File: src/rtl/fifo_pkg.sv
// Shared definitions for the asynchronous FIFO pointer blocks.
// Gray/binary helpers work on a wide word; callers zero-extend and truncate.
package fifo_pkg;

  localparam int ADDR_SIZE_DEF = 4;
  localparam int PTR_MAX = 32;

  typedef logic [PTR_MAX-1:0] ptr_max_t;

  function automatic ptr_max_t bin2gray(input ptr_max_t b);
    return (b >> 1) ^ b;
  endfunction

  // Leading zeros from zero-extension leave the low bits unaffected.
  function automatic ptr_max_t gray2bin(input ptr_max_t g);
    ptr_max_t b;
    b = '0;
    for (int i = 0; i < PTR_MAX; i++) begin
      b = b ^ (g >> i);
    end
    return b;
  endfunction

endpackage

File: src/rtl/sync_2ff.sv
// Two-stage synchroniser for a Gray-coded pointer crossing into clk.
module sync_2ff #(
  parameter int WIDTH = 1
) (
  input  logic             clk,
  input  logic             rst,
  input  logic [WIDTH-1:0] d,
  output logic [WIDTH-1:0] q
);

  logic [WIDTH-1:0] meta_reg;
  logic [WIDTH-1:0] sync_reg;

  always_ff @(posedge clk) begin
    if (rst) begin
      meta_reg <= '0;
      sync_reg <= '0;
    end else begin
      meta_reg <= d;
      sync_reg <= meta_reg;
    end
  end

  assign q = sync_reg;

endmodule

File: src/rtl/fifo_wptr_full.sv
// Write-side pointer, full/almost-full flags and conservative level for the async FIFO.
// Freed slots are credited only once the read pointer emerges from the synchroniser.
import fifo_pkg::*;

module fifo_wptr_full #(
  parameter int ADDR_SIZE    = ADDR_SIZE_DEF,
  parameter int AFULL_THRESH = 12
) (
  input  logic                 clk,
  input  logic                 rst,
  input  logic                 wr_req,
  input  logic [ADDR_SIZE:0]   rd_ptr_gray,
  output logic                 wr_en,
  output logic [ADDR_SIZE-1:0] wr_addr,
  output logic                 wr_full,
  output logic                 wr_almost_full,
  output logic [ADDR_SIZE:0]   wr_level,
  output logic [ADDR_SIZE:0]   wr_ptr_gray,
  output logic                 wr_overflow
);

  localparam int PW = ADDR_SIZE + 1;
  localparam logic [PW-1:0] AFULL_LVL = PW'(AFULL_THRESH);

  logic [PW-1:0] wbin_reg, wbin_next;
  logic [PW-1:0] wgray_reg, wgray_next;
  logic [PW-1:0] level_reg, level_next;
  logic [PW-1:0] rq2, rbin_s, full_cmp;
  logic          full_reg, full_next;
  logic          afull_reg, afull_next;
  logic          ovf_reg, ovf_next;

  sync_2ff #(.WIDTH(PW)) u_rptr_sync (
    .clk (clk),
    .rst (rst),
    .d   (rd_ptr_gray),
    .q   (rq2)
  );

  // Judged against the registered flag, so a same-cycle read never rescues a write.
  assign wr_en = wr_req & ~full_reg & ~rst;

  always_comb begin
    wbin_next  = wbin_reg + PW'(wr_en);
    wgray_next = PW'(bin2gray(ptr_max_t'(wbin_next)));
    rbin_s     = PW'(gray2bin(ptr_max_t'(rq2)));
    // Full when the write pointer is exactly one lap ahead: top two Gray bits inverted.
    full_cmp   = {~rq2[PW-1:PW-2], rq2[PW-3:0]};
    full_next  = (wgray_next == full_cmp);
    level_next = wbin_next - rbin_s;
    afull_next = (level_next >= AFULL_LVL);
    ovf_next   = ovf_reg | (wr_req & full_reg);
  end

  always_ff @(posedge clk) begin
    if (rst) begin
      wbin_reg  <= '0;
      wgray_reg <= '0;
      level_reg <= '0;
      full_reg  <= 1'b0;
      afull_reg <= 1'b0;
      ovf_reg   <= 1'b0;
    end else begin
      wbin_reg  <= wbin_next;
      wgray_reg <= wgray_next;
      level_reg <= level_next;
      full_reg  <= full_next;
      afull_reg <= afull_next;
      ovf_reg   <= ovf_next;
    end
  end

  assign wr_addr        = wbin_reg[ADDR_SIZE-1:0];
  assign wr_full        = full_reg;
  assign wr_almost_full = afull_reg;
  assign wr_level       = level_reg;
  assign wr_ptr_gray    = wgray_reg;
  assign wr_overflow    = ovf_reg;

endmodule

File: config.mk
export PLATFORM = ihp-sg13g2
export DESIGN_NAME = fifo_wptr_full
export DESIGN_NICKNAME = d
export VERILOG_FILES = /design/src/rtl/fifo_pkg.sv /design/src/rtl/sync_2ff.sv /design/src/rtl/fifo_wptr_full.sv
export SDC_FILE = /design/constraint.sdc
export NUM_CORES = 1
export LEC_CHECK = 0
export ABC_AREA = 1
export ABC_CLOCK_PERIOD_IN_PS = 1140
export BUFFER_PORTS_ARGS = -buffer_cell sg13g2_buf_2
export CAP_MARGIN = 5
export CORE_MARGIN = 24
export CORE_UTILIZATION = 30
export DETAILED_ROUTE_END_ITERATION = 6
export PLACE_DENSITY = 0.51
export SYNTH_ARGS = -nofsm -noshare
export SYNTH_HDL_FRONTEND = slang
export SYNTH_HIERARCHICAL = 1
export SYNTH_SLANG_ARGS = --single-unit
File: constraint.sdc
create_clock -name clk -period 1.14 [get_ports clk]
set_input_delay 0.114 -clock clk [delete_from_list [all_inputs] [get_ports clk]]
set_output_delay 0.114 -clock clk [all_outputs]
set_load 0.02 [all_outputs]
==> results of run 1 <==
area by class of cell:
type / count / share of cell area, %
Clock buffer: 7 / 2.63
Clock inverter: 1 / 0.165
Inverter: 26 / 4.77
Multi-Input combinational cell: 92 / 28.5
Sequential cell: 27 / 40.2
Tie cell: 27 / 5.93
Timing Repair Buffer: 72 / 17.8
stage by stage:
stage	setup TNS [ns]	setup WS [ns]	utilization, %	hold slack (ns)
5_1_grt	-1.73	-0.346	42.4	0.0363
2_1_floorplan	-0.522	-0.161	-	0.167
3_5_place_dp	-1.09	-0.272	39.5	0.249
4_1_cts	-1.10	-0.218	42.0	0.0475
6_report	-0.965	-0.232	42.4	0.0580
3_3_place_gp	-0.894	-0.241	39.5	0.244
Yosys cell counts (all sizes together):
| master | n | area (µm²) |
|---|---|---|
| a21o | 1 | 12.7 |
| a21oi | 4 | 36.3 |
| and2 | 2 | 20.0 |
| buf | 2 | 52.6 |
| dfrbpq | 27 | 1320 |
| inv | 26 | 151 |
| nand2 | 29 | 247 |
| nand2b | 4 | 36.3 |
| nand3 | 12 | 109 |
| nor2 | 23 | 207 |
| nor2b | 1 | 9.07 |
| nor4 | 1 | 10.9 |
| o21ai | 2 | 18.1 |
| tiehi | 2 | 14.5 |
| xnor2 | 12 | 174 |
| xor2 | 1 | 14.5 |
power by group through the flow:
stage / clock (mW) / combinational (mW) / sequential (mW)
floorplan: 0 / 0.136 / 1.41
global placement: 0 / 0.259 / 1.38
detailed placement: 0 / 0.260 / 1.38
CTS: 0.410 / 0.269 / 1.36
global route: 0.440 / 0.304 / 1.36
finish: 0.382 / 0.271 / 1.36
how the worst max path moves through the flow:
stage / from / to / slack (ns) / cells after the start
2_1_floorplan: wr_full / wr_almost_full / -0.16 / 14
3_3_place_gp: rst / wr_almost_full / -0.24 / 14
3_5_place_dp: rst / wr_almost_full / -0.27 / 14
4_1_cts: wr_full / wr_almost_full / -0.22 / 13
5_1_grt: wr_full / wr_almost_full / -0.35 / 14
6_report: wr_full / wr_almost_full / -0.23 / 16
what timing repair did:
action,CTS,global route
setup buffers,13,4
pin swaps,10,9
resized for setup,5,15
endpoints found under the hold margin,0,0
hold buffers,0,0
setup endpoints to repair,6,11
worst reg2reg max path, delay by kind of cell (launching register included):
family / cells / stage delay (ns)
xor+xnor: 1 / 0.12
buf+inv: 3 / 0.19
simple gates: 12 / 0.75
flops: 1 / 0.20
kinds of logic after synthesis:
logic type | after synthesis
AO/OA/AOI/OAI | 7
other | 2
flip-flops | 27
buffers and inverters | 28
AND/OR/NAND/NOR | 72
XOR/XNOR | 13
routing by layer:
layer,vias up,share of wire [%],track usage (%)
Metal5,-,0,0
Metal4,0,0,0
Metal3,0,42,4.65
Metal2,373,58,7.57
Metal1,647,-,-
==> metrics, run 1 <==
crit path buf inv count=3; reg2reg start=wr_full; Slew Viols, Final=0; combinational share of power=between 10% and 20%; hold path cells=3; Power per Cell Area=approximately 610 nW/µm²; Final nets=about 260; Cells after Synth=between 100 and 150; share of power burned in registers=67.6%; Synth-to-Final Area Change=35.8%; Switching Power=0.363 mW; Crit path top cell by count=nand2_2; initial DRC count=16; final instance area=about 3300 µm²; vias after detailed routing=roughly 1000; max-cap viol count=0; share of layout cells above drive strength 1=30.6%; Crit-path slowest cell=dfrbpq_2; XOR/XNOR Fraction of Synth Area=between 7 and 8%; CP max FO=3; Placed Cells=236; largest net degree at the start of global routing=9; Critical Path Max Stage Delay=about 0.20 ns; Worst Hold Class=input pin to register; DR WL Metal3=roughly 1700 µm; DRC=0; Die Y=~140 µm; final setup margin=-0.232 ns; initial antenna violation count=0; Clk Latency, worst-skew pair=about 0.2 ns; reg2reg end=wr_almost_full; Seq/Total Area, Yosys=a little over half; Routability Congestion=0.508; Routed WL=slightly above 4000 µm; H-tree depth=2; crit path launch type=register; RSZ-0062 raised after global routing=yes; final hold violation count=0; mux contribution to synthesized area=0%; core area=7800 µm²; row count=23; max-fanout violation count=0; complex-gate fraction of the synthesized area=roughly 2.8%; Diodes inserted=0; most common cell after layout, fill and taps aside=buf_1; grt ovf=0; normalized max-slew margin=91.6%; reg-to-reg slack, setup=-0.23 ns; slew of the pin with the lowest slew margin=approximately 0.21 ns; CTS Buf Count=5; Seq cells post-synth=27; hold path start=rd_ptr_gray[4]; CTS tree=built; die area=around 19000 µm²; Ys Warns=4; first-pass GRT wire length=around 6300 µm; Port Buffer Count=25; Starting Density=31.2%; drt wl/cell=16.0 µm; Worst VDD drop=approximately 0.0064 V; Critical Path, Cell by Cell=inv_2, nand3_1, inv_2, nand3_1, buf_1, nand2_2, xnor2_1, nand2_2, nand2_2, nand2_2, nand2_2, nand2_2, nand2_1, nand2_2, nand2_2, nand2_1; HPWL after DPL=around 3300 µm; largest family of logic cells by synthesized area=simple AND/OR/NAND/NOR gates; antenna violation net count after detailed routing=0; hold worst-path end=u_rptr_sync/meta_reg[4]; failing checks=negative setup slack; Metal4 routed WL=0 µm; worst clock skew=roughly 0.0047 ns; DP Area=about 3100 µm²; Sink Count=27; multi-input combinational cell area=~940 µm²; Clk pin slew, worst setup/hold paths=about 0.050 ns; Int Pwr=between 1.5 and 2 mW; clock share of power=between 10% and 20%; required time worst endpoint=between 1 and 1.5 ns; vias in the first global route=between 1000 and 1500; Yosys cell types=22; cell area after synthesis=around 2400 µm²; non-filler instance count after layout=~250; Sequential Area=between 1000 and 1500 µm²; crit path kind=register to register; Tapcells=0; largest delay contributor family on the critical path=simple AND/OR/NAND/NOR gates; most frequent cells in the layout=buf_1, buf_2, tiehi; Via-to-Cell Ratio=4.05; synthesized area per cell=16.3 µm²; I/O Pins=26; CTS max path bufs=2; die width=approximately 140 µm; worst reg2reg path depth=16; root buf cell=buf_4; Lkg Pwr=slightly below 300 nW; Setup-failing EPs final=6; Metal2 wire length=between 2000 and 2500 µm; Final min period=around 1.4 ns; detailed-router iteration count before antenna repair=4; FILL cells=510; switching part of the total=between 10% and 20%; GR Util All Layers=2.97%; status=complete, but fails checks; Power Total=2.02 mW; f_max=729 MHz; simple-gate share of the synthesized area=roughly a quarter; critical path data arrival time=approximately 1.5 ns; fin crit share=120%; crit end category=register
Note: power is estimated with default switching activity, not from simulation.
==> run 2: changes to the inputs <==
--- a/config.mk
+++ b/config.mk
@@ -13,6 +13,7 @@
 export CORE_UTILIZATION = 30
 export DETAILED_ROUTE_END_ITERATION = 6
 export PLACE_DENSITY = 0.51
+export REMOVE_ABC_BUFFERS = 1
 export SYNTH_ARGS = -nofsm -noshare
 export SYNTH_HDL_FRONTEND = slang
 export SYNTH_HIERARCHICAL = 1
==> run 2 against run 1 <==
The flow still finishes with violations (negative setup slack); count of clock-buffer cells in the layout is 2 lower; routed wire length barely moved; sequential cell count is the same; non-clock buffer count increased by 5; cell count grew 1.2%; worst hold slack improved by 0.0024 ns; sequential power about the same; register-to-register slack worse by 0.03 ns; sequential share of layout area rose by 0.18 points; critical endpoint unchanged; critical path type unchanged; total power decreased by 0.99%; fmax is 2.1% lower; worst setup slack worse by 0.030 ns.
==> metrics, run 2 (synthesized netlist as in run 1, its figures left out) <==
status=complete, but fails checks; failing checks=negative setup slack; Via-to-Cell Ratio=4.16; max-cap viol count=0; combinational share of power=between 10% and 20%; Diodes inserted=0; CTS Buf Count=5; root buf cell=buf_4; die width=~140 µm; Critical Path, Cell by Cell=inv_1, nand3_1, inv_2, nand3_1, buf_1, nand2_2, xnor2_1, nand2_2, nand2_2, nand2_2, nand2_2, nand2_2, nand2_2, nand2_2, nand2_2, nand2_1; Power per Cell Area=roughly 600 nW/µm²; switching part of the total=a little under a fifth; Sink Count=27; Int Pwr=approximately 1.6 mW; share of layout cells above drive strength 1=around a quarter; vias in the first global route=roughly 1200; Metal4 routed WL=63 µm; grt ovf=0; worst clock skew=roughly 0.0014 ns; max-fanout violation count=0; core area=7800 µm²; drt wl/cell=between 15 and 20 µm; required time worst endpoint=roughly 1.2 ns; setup TNS=-1.11 ns; reg2reg end=wr_almost_full; Lkg Pwr=roughly 290 nW; clock share of power=between 15 and 20%; Final min period=about 1.4 ns; crit path launch type=register; Clk Latency, worst-skew pair=~0.20 ns; fin crit share=123%; Critical Path Max Stage Delay=between 0.15 and 0.2 ns; CTS tree=built; Switching Power=around 0.36 mW; crit end category=register; vias after detailed routing=1060; Sequential Area=approximately 1300 µm²; hold path cells=3; Starting Density=around 31%; FILL cells=roughly 510; share of power burned in registers=around two thirds; Power Total=2.00 mW; HPWL after DPL=3110 µm; multi-input combinational cell area=920 µm²; Metal2 wire length=around 2300 µm; initial DRC count=between 40 and 50; Clk pin slew, worst setup/hold paths=around 0.050 ns; Tapcells=0; f_max=roughly 700 MHz; Synth-to-Final Area Change=34.8%; critical path data arrival time=approximately 1.5 ns; Crit-path slowest cell=dfrbpq_1; CTS max path bufs=2; Crit path top cell by count=nand2_2; Worst Hold Class=input pin to register; worst reg2reg path depth=16; Die Y=roughly 140 µm; Setup-failing EPs final=6; normalized max-slew margin=roughly 91%; row count=23; most frequent cells in the layout=buf_1, buf_2, tiehi; DRC=0; most common cell after layout, fill and taps aside=buf_1; I/O Pins=26; initial antenna violation count=0; final hold violation count=0; GR Util All Layers=3.16%; fin util=~42%; Final nets=roughly 260; reg2reg start=wr_full; die area=around 19000 µm²; CP max FO=3; largest net degree at the start of global routing=9; Routability Congestion=0.498; Routed WL=4040 µm; DR WL Metal3=between 1500 and 2000 µm; Slew Viols, Final=0; Worst VDD drop=0.00549 V; crit path kind=register to register; hold worst-path end=u_rptr_sync/meta_reg[0]; first-pass GRT wire length=around 6700 µm; reg-to-reg slack, setup=-0.26 ns; slew of the pin with the lowest slew margin=~0.22 ns; antenna violation net count after detailed routing=0; detailed-router iteration count before antenna repair=4; RSZ-0062 raised after global routing=yes; H-tree depth=2; final setup margin=-0.262 ns; hold path start=rd_ptr_gray[0]; Port Buffer Count=25
run 2: metrics by stage:
step                      setup WS [ns]  instance area, µm²  std cells  hold slack [ns]
after floorplan                  -0.195                2560        172            0.167
after global placement           -0.222                3100        239            0.245
after detailed placement         -0.236                3100        239            0.248
after CTS                        -0.192                3310        262           0.0519
after global routing             -0.359                3280        255           0.0429
final                            -0.262                3280        255           0.0604
run 2: cell type report:
class | instances | share of cell area, %
clock buffer | 5 | 2.21
clock inverter | 1 | 0.166
inverter | 26 | 4.70
multi-input combinational | 92 | 28.0
sequential | 27 | 40.4
tie | 27 | 5.97
timing repair buffer | 77 | 18.6
run 2: worst max path at each step:
| stage | from | end | slack [ns] | depth (start not counted) |
|---|---|---|---|---|
| 4_1_cts | wr_full | wr_level[3] | -0.19 | 13 |
| 6_report | wr_full | wr_almost_full | -0.26 | 16 |
| 5_1_grt | wr_full | wr_almost_full | -0.36 | 16 |
| 3_5_place_dp | rst | wr_almost_full | -0.24 | 14 |
| 2_1_floorplan | wr_full | wr_almost_full | -0.19 | 14 |
| 3_3_place_gp | rst | wr_almost_full | -0.22 | 14 |
run 2: worst max-delay path, delay by kind of cell (launching register included):
family | cells | cell delay (ns)
and+or+nand+nor | 12 | 0.79
buffers and inverters | 3 | 0.21
DFF | 1 | 0.18
xor gates and xnor gates | 1 | 0.13
run 2: power by group through the flow:
stage / registers, mW / logic [mW] / clock network (mW)
6_report: 1.36 / 0.274 / 0.360
5_1_grt: 1.36 / 0.311 / 0.421
4_1_cts: 1.36 / 0.286 / 0.383
3_5_place_dp: 1.38 / 0.261 / 0
3_3_place_gp: 1.38 / 0.259 / 0
2_1_floorplan: 1.41 / 0.123 / 0
run 2: what timing repair did:
item | 4_1_cts | 5_1_grt
pin swaps | 8 | 11
resized for setup | 6 | 7
endpoints found under the setup margin | 5 | 11
hold buffers | 0 | 0
setup buffers | 17 | 6
run 2: layer usage:
metal / vias up / GRT usage [%] / part of all wire, %
Metal5: - / 0 / 0
Metal4: 0 / 0 / 1.6
Metal3: 15 / 5.02 / 43
Metal2: 393 / 7.95 / 56
Metal1: 652 / - / -
==> run 3: changes to the inputs <==
--- a/config.mk
+++ b/config.mk
@@ -9,10 +9,12 @@
 export ABC_CLOCK_PERIOD_IN_PS = 1140
 export BUFFER_PORTS_ARGS = -buffer_cell sg13g2_buf_2
 export CAP_MARGIN = 5
+export CELL_PAD_IN_SITES_DETAIL_PLACEMENT = 2
+export CELL_PAD_IN_SITES_GLOBAL_PLACEMENT = 2
 export CORE_MARGIN = 24
 export CORE_UTILIZATION = 30
 export DETAILED_ROUTE_END_ITERATION = 6
-export PLACE_DENSITY = 0.51
+export PLACE_DENSITY = 0.72
 export REMOVE_ABC_BUFFERS = 1
 export SYNTH_ARGS = -nofsm -noshare
 export SYNTH_HDL_FRONTEND = slang
==> run 3 against run 2 <==
The flow still finishes with violations (negative setup slack); critical path depth unchanged; via count grew 15%; sequential share of layout area shrank 1.3 points; sequential power barely moved; worst hold slack improved by 0.0014 ns; clock power rose by 3%; highest routed layer unchanged.
==> metrics, run 3 (synthesized netlist as in run 1, its figures left out) <==
Final nets=272; root buf cell=buf_4; Clk pin slew, worst setup/hold paths=around 0.050 ns; HPWL after DPL=4220 µm; share of layout cells above drive strength 1=between 30% and 40%; H-tree depth=2; Via-to-Cell Ratio=~4.6; die area=between 15000 and 20000 µm²; required time worst endpoint=1.22 ns; largest net degree at the start of global routing=9; Slew Viols, Final=0; reg2reg end=wr_almost_full; Power per Cell Area=~600 nW/µm²; Critical Path, Cell by Cell=inv_2, nand3_1, inv_2, nand3_1, buf_4, nor2_2, nor2_2, inv_2, nand3_1, and2_2, buf_1, nand2_2, nand2_1, nand2_2, nand2_2, nand2_2; vias in the first global route=1376; normalized max-slew margin=91.0%; core area=7800 µm²; I/O Pins=26; CP Depth=16; Crit-path slowest cell=dfrbpq_2; grt ovf=0; vias after detailed routing=between 1000 and 1500; Tapcells=0; reg-to-reg slack, setup=-0.32 ns; Worst VDD drop=0.00575 V; final setup margin=-0.320 ns; most common cell after layout, fill and taps aside=buf_1; final instance area=roughly 3400 µm²; reg2reg start=wr_full; crit path launch type=register; worst reg2reg path depth=16; fin crit share=128%; FILL cells=550; f_max=roughly 700 MHz; failing checks=negative setup slack; worst setup path startpoint=wr_full; critical path data arrival time=around 1.5 ns; Starting Density=a little under a third; RSZ-0062 raised after global routing=yes; row count=23; CP max FO=3; fin util=a little over two fifths; Crit path top cell by count=nand2_2; Sink Count=27; die width=~140 µm; CTS Buf Count=5; Lkg Pwr=roughly 280 nW; Final min period=around 1.5 ns; Clk Latency, worst-skew pair=0.20 ns; Routed WL=roughly 6000 µm; drt wl/cell=22.2 µm; first-pass GRT wire length=9150 µm; crit path kind=register to register; crit path buf inv count=5; crit end category=register; dpl ws=-0.345 ns; status=complete, but fails checks; initial antenna violation count=0; Port Buffer Count=25; GR Util All Layers=4.27%; Hold Buf Count CTS=0; Setup-failing EPs final=10; Power Total=just over 2 mW; Routability Congestion=0.498; Critical Path Max Stage Delay=0.20 ns; slew of the pin with the lowest slew margin=between 0.2 and 0.25 ns; max-fanout violation count=0; CTS max path bufs=2; final hold slack=between 0.06 and 0.07 ns; detailed-router iteration count before antenna repair=4; final hold violation count=0; Synth-to-Final Area Change=39.6%; most frequent cells in the layout=buf_1, buf_2, tiehi; crit path to=wr_almost_full; DRC=0; CTS tree=built; Diodes inserted=0; DP Area=~3100 µm²; antenna violation net count after detailed routing=0; worst clock skew=0.00380 ns; Die Y=138 µm; initial DRC count=between 60 and 70; max-cap viol count=0; largest delay contributor family on the critical path=simple AND/OR/NAND/NOR gates; Worst Hold Class=input pin to register
==> run 3: cell types whose count changed in the layout (fill, tap and decap cells not counted), moves of 5 or more <==
cell | before | now
buf_1 | 49 | 54
inv_1 | 22 | 17
nand2_1 | 13 | 8
inv_2 | 4 | 9
nand2_2 | 16 | 21
==> run 3: through the flow <==
stage	setup TNS, ns	instances
finish	-1.94	263
global route	-2.92	263
CTS	-1.45	257
detailed placement	-1.88	241
global placement	-0.746	241
floorplan	-0.701	172
==> run 3: report_power, final <==
group	internal, mW	switching [mW]	total [mW]
Clock	0.165	0.206	0.371
Combinational	0.128	0.181	0.309
Sequential	1.35	0.0119	1.36
Total	1.64	0.399	2.04
==> run 3: area by class of cell <==
cell class | instances | area [µm²] | area share [%]
Sequential cell | 27 | 1330 | 39.1
Multi-Input combinational cell | 92 | 956 | 28.1
Timing Repair Buffer | 85 | 679 | 20.0
Tie cell | 27 | 196 | 5.76
Inverter | 26 | 163 | 4.80
Clock buffer | 5 | 72.6 | 2.13
Clock inverter | 1 | 5.44 | 0.160
==> run 3: worst min path at each step <==
| stage | start | to | slack [ns] | cells after the start |
|---|---|---|---|---|
| 3_5_place_dp | u_rptr_sync/meta_reg[2] | u_rptr_sync/q[2] | 0.25 | 2 |
| 4_1_cts | rd_ptr_gray[3] | u_rptr_sync/meta_reg[3] | 0.06 | 3 |
| 6_report | rd_ptr_gray[3] | u_rptr_sync/meta_reg[3] | 0.06 | 3 |
| 3_3_place_gp | u_rptr_sync/meta_reg[4] | u_rptr_sync/q[4] | 0.25 | 2 |
| 2_1_floorplan | rst | wr_level[0] | 0.17 | 1 |
| 5_1_grt | rd_ptr_gray[0] | u_rptr_sync/meta_reg[0] | 0.05 | 3 |
==> run 3: metal layers <==
layer	track usage, %	vias to the layer above	routed length, µm
Metal1	-	672	-
Metal5	0	-	0
Metal2	11.4	533	3560
Metal4	0.168	0	94
Metal3	6.13	16	2180
==> run 3: worst reg2reg max path, stage delays in order, from the launching register on <==
cell,delay (ns)
dfrbpq_2,0.20
inv_2,0.03
nand3_1,0.12
inv_2,0.06
nand3_1,0.07
buf_4,0.10
nor2_2,0.11
nor2_2,0.06
inv_2,0.04
nand3_1,0.12
and2_2,0.13
buf_1,0.07
nand2_2,0.04
nand2_1,0.06
nand2_2,0.04
nand2_2,0.06
nand2_2,0.03
==> run 3: what timing repair did <==
| item | CTS | global route |
|---|---|---|
| endpoints found under the setup margin | 10 | 13 |
| gates cloned | 0 | 0 |
| setup buffers | 12 | 13 |
| pin swaps | 12 | 21 |
| resized for setup | 8 | 22 |
| endpoints found under the hold margin | 0 | 0 |
